===== src/rtl/e_stage_reg_pkg.sv =====
// Shared pipeline constants and helpers for the execute-stage register.
// The E-register update decision is kept as a named enum so it reads clearly in the top module.
package e_stage_reg_pkg;

    localparam int PIPE_DATA_W     = 32;
    localparam int PIPE_ALU_CTRL_W = 3;
    localparam int REG_IDX_W       = 5;
    localparam int BUBBLE_CNT_W    = 16;

    localparam logic [BUBBLE_CNT_W-1:0] BUBBLE_CNT_MAX = '1;

    typedef enum logic [1:0] {
        E_LOAD   = 2'd0,
        E_HOLD   = 2'd1,
        E_BUBBLE = 2'd2
    } e_action_t;

    // Increment that sticks at the all-ones value instead of wrapping.
    function automatic logic [BUBBLE_CNT_W-1:0] sat_inc(input logic [BUBBLE_CNT_W-1:0] v);
        if (v == BUBBLE_CNT_MAX) begin
            return v;
        end
        return v + 1'b1;
    endfunction

endpackage


===== src/rtl/e_stage_reg_lu_hazard.sv =====
// Load-use hazard detector: a valid load in E whose destination feeds a source of D.
// Register $0 never produces a hazard since it is hard-wired to zero.
module lu_hazard
    import e_stage_reg_pkg::*;
(
    input  logic                 validE,
    input  logic                 dm2regE,
    input  logic                 we_regE,
    input  logic [REG_IDX_W-1:0] rtE,
    input  logic [REG_IDX_W-1:0] rsD,
    input  logic [REG_IDX_W-1:0] rtD,
    output logic                 hazard
);

    logic e_is_load;
    logic rt_nonzero;
    logic src_match;

    always_comb begin
        e_is_load  = validE & dm2regE & we_regE;
        rt_nonzero = (rtE != '0);
        src_match  = (rtE == rsD) | (rtE == rtD);
        hazard     = e_is_load & rt_nonzero & src_match;
    end

endmodule


===== src/rtl/e_stage_reg.sv =====
// Decode-to-execute pipeline register, captured on the falling clock edge, with
// load-use bubble insertion, flush/stall control and a saturating bubble counter.
module e_stage_reg
    import e_stage_reg_pkg::*;
#(
    parameter int DATA_W     = PIPE_DATA_W,
    parameter int ALU_CTRL_W = PIPE_ALU_CTRL_W
) (
    input  logic                    clk,
    input  logic                    rst,
    input  logic                    stall_e,
    input  logic                    flush_e,

    input  logic [DATA_W-1:0]       pc_plus4D,
    input  logic [DATA_W-1:0]       rd1D,
    input  logic [DATA_W-1:0]       rd2D,
    input  logic [DATA_W-1:0]       sext_immD,
    input  logic [REG_IDX_W-1:0]    rsD,
    input  logic [REG_IDX_W-1:0]    rtD,
    input  logic [REG_IDX_W-1:0]    rdD,
    input  logic [REG_IDX_W-1:0]    shamtD,
    input  logic                    we_regD,
    input  logic                    we_dmD,
    input  logic                    dm2regD,
    input  logic                    reg_dstD,
    input  logic                    alu_srcD,
    input  logic                    jal_dstD,
    input  logic [ALU_CTRL_W-1:0]   alu_ctrlD,

    output logic [DATA_W-1:0]       pc_plus4E,
    output logic [DATA_W-1:0]       rd1E,
    output logic [DATA_W-1:0]       rd2E,
    output logic [DATA_W-1:0]       sext_immE,
    output logic [REG_IDX_W-1:0]    rsE,
    output logic [REG_IDX_W-1:0]    rtE,
    output logic [REG_IDX_W-1:0]    rdE,
    output logic [REG_IDX_W-1:0]    shamtE,
    output logic                    we_regE,
    output logic                    we_dmE,
    output logic                    dm2regE,
    output logic                    reg_dstE,
    output logic                    alu_srcE,
    output logic                    jal_dstE,
    output logic [ALU_CTRL_W-1:0]   alu_ctrlE,

    output logic                    validE,
    output logic                    stall_fd,
    output logic [BUBBLE_CNT_W-1:0] bubble_cnt
);

    logic      hazard;
    e_action_t action;
    logic      insert_bubble;

    lu_hazard u_lu_hazard (
        .validE  (validE),
        .dm2regE (dm2regE),
        .we_regE (we_regE),
        .rtE     (rtE),
        .rsD     (rsD),
        .rtD     (rtD),
        .hazard  (hazard)
    );

    // Priority: flush squashes even a stalled E; a hazard only bubbles when E may advance.
    always_comb begin
        action = E_LOAD;
        if (flush_e) begin
            action = E_BUBBLE;
        end else if (stall_e) begin
            action = E_HOLD;
        end else if (hazard) begin
            action = E_BUBBLE;
        end
    end

    always_comb begin
        insert_bubble = (action == E_BUBBLE);
        stall_fd      = (hazard | stall_e) & ~flush_e & ~rst;
    end

    always_ff @(negedge clk or posedge rst) begin
        if (rst) begin
            pc_plus4E <= '0;
            rd1E      <= '0;
            rd2E      <= '0;
            sext_immE <= '0;
            rsE       <= '0;
            rtE       <= '0;
            rdE       <= '0;
            shamtE    <= '0;
            we_regE   <= 1'b0;
            we_dmE    <= 1'b0;
            dm2regE   <= 1'b0;
            reg_dstE  <= 1'b0;
            alu_srcE  <= 1'b0;
            jal_dstE  <= 1'b0;
            alu_ctrlE <= '0;
            validE    <= 1'b0;
        end else begin
            case (action)
                E_LOAD: begin
                    pc_plus4E <= pc_plus4D;
                    rd1E      <= rd1D;
                    rd2E      <= rd2D;
                    sext_immE <= sext_immD;
                    rsE       <= rsD;
                    rtE       <= rtD;
                    rdE       <= rdD;
                    shamtE    <= shamtD;
                    we_regE   <= we_regD;
                    we_dmE    <= we_dmD;
                    dm2regE   <= dm2regD;
                    reg_dstE  <= reg_dstD;
                    alu_srcE  <= alu_srcD;
                    jal_dstE  <= jal_dstD;
                    alu_ctrlE <= alu_ctrlD;
                    validE    <= 1'b1;
                end
                E_BUBBLE: begin
                    pc_plus4E <= '0;
                    rd1E      <= '0;
                    rd2E      <= '0;
                    sext_immE <= '0;
                    rsE       <= '0;
                    rtE       <= '0;
                    rdE       <= '0;
                    shamtE    <= '0;
                    we_regE   <= 1'b0;
                    we_dmE    <= 1'b0;
                    dm2regE   <= 1'b0;
                    reg_dstE  <= 1'b0;
                    alu_srcE  <= 1'b0;
                    jal_dstE  <= 1'b0;
                    alu_ctrlE <= '0;
                    validE    <= 1'b0;
                end
                default: begin
                    // E_HOLD: every field keeps its value
                end
            endcase
        end
    end

    always_ff @(negedge clk or posedge rst) begin
        if (rst) begin
            bubble_cnt <= '0;
        end else if (insert_bubble) begin
            bubble_cnt <= sat_inc(bubble_cnt);
        end
    end

endmodule


===== config.mk =====
export PLATFORM = ihp-sg13g2
export DESIGN_NAME = e_stage_reg
export DESIGN_NICKNAME = d
export VERILOG_FILES = /design/src/rtl/e_stage_reg_pkg.sv /design/src/rtl/e_stage_reg_lu_hazard.sv /design/src/rtl/e_stage_reg.sv
export SDC_FILE = /design/constraint.sdc
export NUM_CORES = 1
export LEC_CHECK = 0
export ABC_AREA = 1
export BUFFER_PORTS_ARGS = -buffer_cell sg13g2_buf_2
export CORE_MARGIN = 20
export CORE_UTILIZATION = 45
export CTS_BUF_LIST = sg13g2_buf_4
export CTS_CLUSTER_DIAMETER = 50
export CTS_CLUSTER_SIZE = 8
export DETAILED_ROUTE_END_ITERATION = 12
export GPL_ROUTABILITY_DRIVEN = 0
export GPL_TIMING_DRIVEN = 0
export PLACE_DENSITY = 0.79
export SETUP_SLACK_MARGIN = 0.15
export SLEW_MARGIN = 25
export SYNTH_ARGS = -nofsm -noshare
export SYNTH_HDL_FRONTEND = slang
export SYNTH_HIERARCHICAL = 1
export SYNTH_SLANG_ARGS = --single-unit

===== constraint.sdc =====
create_clock -name clk -period 3.6 [get_ports clk]
set_clock_uncertainty 0.05 [all_clocks]
set_input_delay 0.36 -clock clk [delete_from_list [all_inputs] [get_ports clk]]
set_output_delay 0.36 -clock clk [all_outputs]
set_load 0.02 [all_outputs]

Yosys cells after proc, flatten, opt, wreduce, memory -nomap -nowiden
Index checks and enable logic that the tools add are counted.
{"block": "op_classes", "add_sub_neg": 1, "n_mul": 0, "div": 0, "order_cmp": 0, "n_eq_ne": 5, "n_shift": 0, "muxes": 22, "n_bitwise": 10, "reduce_logical": 4}
{"cell": "32-bit case mux with 2 select lines", "count": 4}
{"cell": "5-bit case mux with 2 select lines", "count": 4}
{"cell": "16-bit by 1-bit adder with 16-bit output, second input constant", "count": 1}
{"cell": "16-bit == test, second input constant", "count": 1}
{"cell": "16-bit 2-to-1 mux", "count": 1}
{"cell": "1-bit case mux with 2 select lines", "count": 7}
{"cell": "5-bit == test", "count": 2}
{"cell": "1-bit bitwise AND", "count": 6}
{"cell": "2-bit 2-to-1 mux", "count": 3}
{"cell": "3-bit case mux with 2 select lines", "count": 1}
{"cell": "5-bit nonzero test", "count": 1}
{"cell": "2-bit == test, second input constant", "count": 1}
{"cell": "2-bit zero test", "count": 1}
{"cell": "1-bit 2-to-1 mux", "count": 2}
{"cell": "2-bit != test, second input constant", "count": 1}
{"cell": "1-bit inverter", "count": 2}
{"cell": "1-bit OR", "count": 2}
{"cell": "2-bit AND reduction", "count": 1}
{"cell": "2-bit nonzero test", "count": 1}
{"block": "totals", "reg_bits": 174, "latchBits": 0, "mem_bits_rw": 0, "romBits": 0, "in_bits": 161, "out_inout_bits": 175, "wordCells": 59, "mem_count": 0}

Depth between registers and ports, before layout
{"block": "logic_depth", "depth_word": 11, "mapped_depth": 13, "mapped_depth_nobuf": 12}

By module
The synthesis kept the hierarchy.
{"mod": "e_stage_reg", "n_inst": 1, "cells_per_inst": 786, "area_per_inst_um2": 13190.7, "seq_area_each_um2": 8524.1}
{"mod": "lu_hazard", "n_inst": 1, "cells_per_inst": 27, "area_per_inst_um2": 275.8, "seq_area_each_um2": 0.0}

==> flow_metrics.tcl <==
set metrics [dict create \
    outcome "complete, but fails checks" \
    violations "fanout limit" \
    synth-seq-cells 174 \
    area_growth_pct 40.7 \
    ctsHoldBuffers 0 \
    nFillCells 1506 \
    cts.sinks 174 \
    clockBufferDepth 3 \
    combPwrFrac_pct 9.5 \
    yosysTopAreaCell "dfrbpq_1" \
    synth-xor-area-share_pct 1.62 \
    synth_area_mm2 0.0135 \
    holdWs_ns 0.236 \
    ir_drop_mv 4.85 \
    die_w_um 213 \
    r2r_slack_ns 1.52 \
    synth-main-ff-cell "dfrbpq_1" \
    clk_latency_ns 0.36 \
    cp_slowest_stage_delay_ns 0.20 \
    cellPowerDensity_mw_per_mm2 247 \
    worstPathMaxFanout 6 \
    vias_per_cell 5.01 \
    switchingPower_w 0.00107 \
    slowest_stage "dfrbpq_2" \
    die_area_mm2 0.0454 \
    grt_usage_pct 10.7 \
    p_sw_share_pct 23.0 \
    rsz0062_at_grt "true" \
    die_h_um 213 \
    synth_comb_area_leader "simple AND/OR/NAND/NOR gates" \
    path_cells "buf_1 > nand2_1 > nand2_1 > nor2_1 > nor2b_1 > nor2_1 > nor2b_2 > nor2_2 > nor3_2 > buf_2" \
    routed_wl_um 37100 \
    diodes 0 \
    overflow 0 \
    vias 7345 \
    grt_first_pass_wirelength_um 54600 \
    postLayoutCoreUtil_pct 64.4 \
    power_frac_seq_pct 60.1 \
    ioPinCount 336 \
    setup_viol 0 \
    critPathArrivalTime_ns 3.06 \
    netlist_instances 813 \
    yosys-top-cells-count "174 x dfrbpq_1, 174 x nand2_1, 172 x inv_1" \
    htree_num_levels 5 \
    cts_buffers 49 \
    drt_iter0_markers 297 \
    yosys.cell_types.count 23 \
    antenna_found_initial 0 \
    path_clk_slew_ns 0.03 \
    clock_power_share_pct 30.4 \
    synthMuxAreaShare_pct 0 \
    synth_area_per_cell_um2 16.6 \
    ys_seq_area_share_pct 63.3 \
    final_nets 1616 \
    cts_tree "done" \
    yosysTopAreaCellShare_pct 63.3 \
    yosys.area_share.simple_pct 14.4 \
    min_path_type "flip-flop to flip-flop" \
    fin_cells 1467 \
    grt_max_degree 17 \
    drive_gt1_share_pct 30.1 \
    yosysWarnings 4 \
    wl_per_cell_um 25.3 \
    p_total_w 0.00468 \
    hpwl_um 28800 \
    drv_cap 0 \
    hold_violations 0 \
    antenna_left 0 \
    cp.required_ns 3.19 \
    path_class "flip-flop to primary output" \
    drcViolationCount 0 \
    initial_core_util_pct 45.8 \
    slew_headroom_pct 90.0 \
    power_leakage_nw 765 \
    root_buffer "buf_4" \
    cp-start-kind "flip-flop" \
    nWellTaps 0 \
    slew_viol_final 0 \
    dp_cells 1216 \
    p_int_w 0.00360 \
    fanout_violations 1 \
    dr.pass1.iters 5 \
    worstMarginPinSlew_ns 0.250 \
    rows 45 \
    syn-num-nets 974 \
    synth_compound_area_share_pct 11.2 \
    core-area_mm2 0.0294 \
    synth.area.top_cells "dfrbpq_1 63%, o21ai_1 11%, nand2_1 9.4%" \
    port_buffers 335 \
    endpoint_kind "primary output" \
    first_global_vias 7437 \
]
## sequential cells by signal, summed over array words and instances (netlist names)
name        cells
alu_ctrlE       3
alu_srcE        1
bubble_cnt     16
dm2regE         1
jal_dstE        1
pc_plus4E      32
rd1E           32
rd2E           32
rdE             5
reg_dstE        1
rsE             5
rtE             5
sext_immE      32
shamtE          5
validE          1
we_dmE          1
we_regE         1
## worst max-delay path, delay by kind of cell (launching register included)
family                 cells  cell delay [ns]
and+or+nand+nor            8             0.51
DFF                        1             0.20
buffers and inverters      2             0.18
## per-stage QoR
stage | cell area [um^2] | setup WS (ns) | TNS [ns]
final | 18900 | 0.130 | 0
after global routing | 18900 | -0.00181 | -0.00181
after CTS | 18800 | 0.152 | 0
after detailed placement | 17000 | -0.396 | -31.01
after global placement | 16500 | -0.172 | -15.00
after floorplan | 13500 | 0.354 | 0
## power groups by stage
stage	clock (W)	combinational [W]	sequential [W]
2_1_floorplan	0.000207	0.000144	0.00289
3_5_place_dp	0.000207	0.000434	0.00283
4_1_cts	0.00143	0.000438	0.00281
3_3_place_gp	0.000207	0.000406	0.00283
5_1_grt	0.00162	0.000480	0.00282
6_report	0.00142	0.000444	0.00281
## final timing paths
check                              start       endpoint  depth (start not counted)
setup / recovery                  rtE[3]       stall_fd                         10
hold / removal             sext_immE[25]  sext_immE[25]                          2
setup reg to reg           bubble_cnt[0]  bubble_cnt[1]                         13
hold reg to reg            sext_immE[25]  sext_immE[25]                          2
max in group asynchronous            rst       rd1E[11]                          6
min in group asynchronous            rst        rd1E[7]                          3
## layer usage
metal   routed length, um  vias up  global-route usage (%)
Metal1                  -     3918                       -
Metal2              18900     3291                    26.8
Metal5                  0        -                       0
Metal3              17200      136                    17.2
Metal4               1050        0                  0.0984
## layout make-up
| cell class | count | area [um^2] | area share (%) |
|---|---|---|---|
| clock buffers | 49 | 711 | 3.75 |
| flip-flops and latches | 174 | 8530 | 45.0 |
| clock inverters | 188 | 1020 | 5.40 |
| multi-input cells | 425 | 3690 | 19.5 |
| repair buffers | 418 | 3710 | 19.6 |
| plain buffers | 40 | 323 | 1.70 |
| inverters | 173 | 954 | 5.04 |
## cell families after synthesis
family	Yosys count
AOI/OAI and AO/OA	166
buffers and inverters	214
xor gates and xnor gates	15
and+or+nand+nor	244
DFF	174
## layout by cell type (no fill, tap or decap), drive strengths merged
cell | synthesis | layout
a21oi | 6 | 6
buf | 40 | 507
dfrbpq | 174 | 174
inv | 174 | 361
nand2 | 196 | 196
nand2b | 1 | 1
nand3 | 19 | 19
nand4 | 1 | 1
nor2 | 15 | 15
nor2b | 7 | 7
nor3 | 4 | 4
nor4 | 1 | 1
o21ai | 160 | 160
xnor2 | 9 | 9
xor2 | 6 | 6
## repair_timing
item | 4_1_cts | 5_1_grt
pin swaps | 2 | 2
gates resized for setup | 14 | 17
setup buffers | 6 | 9
endpoints found under the setup margin | 78 | 98
Power figures use the tool's default switching activity.
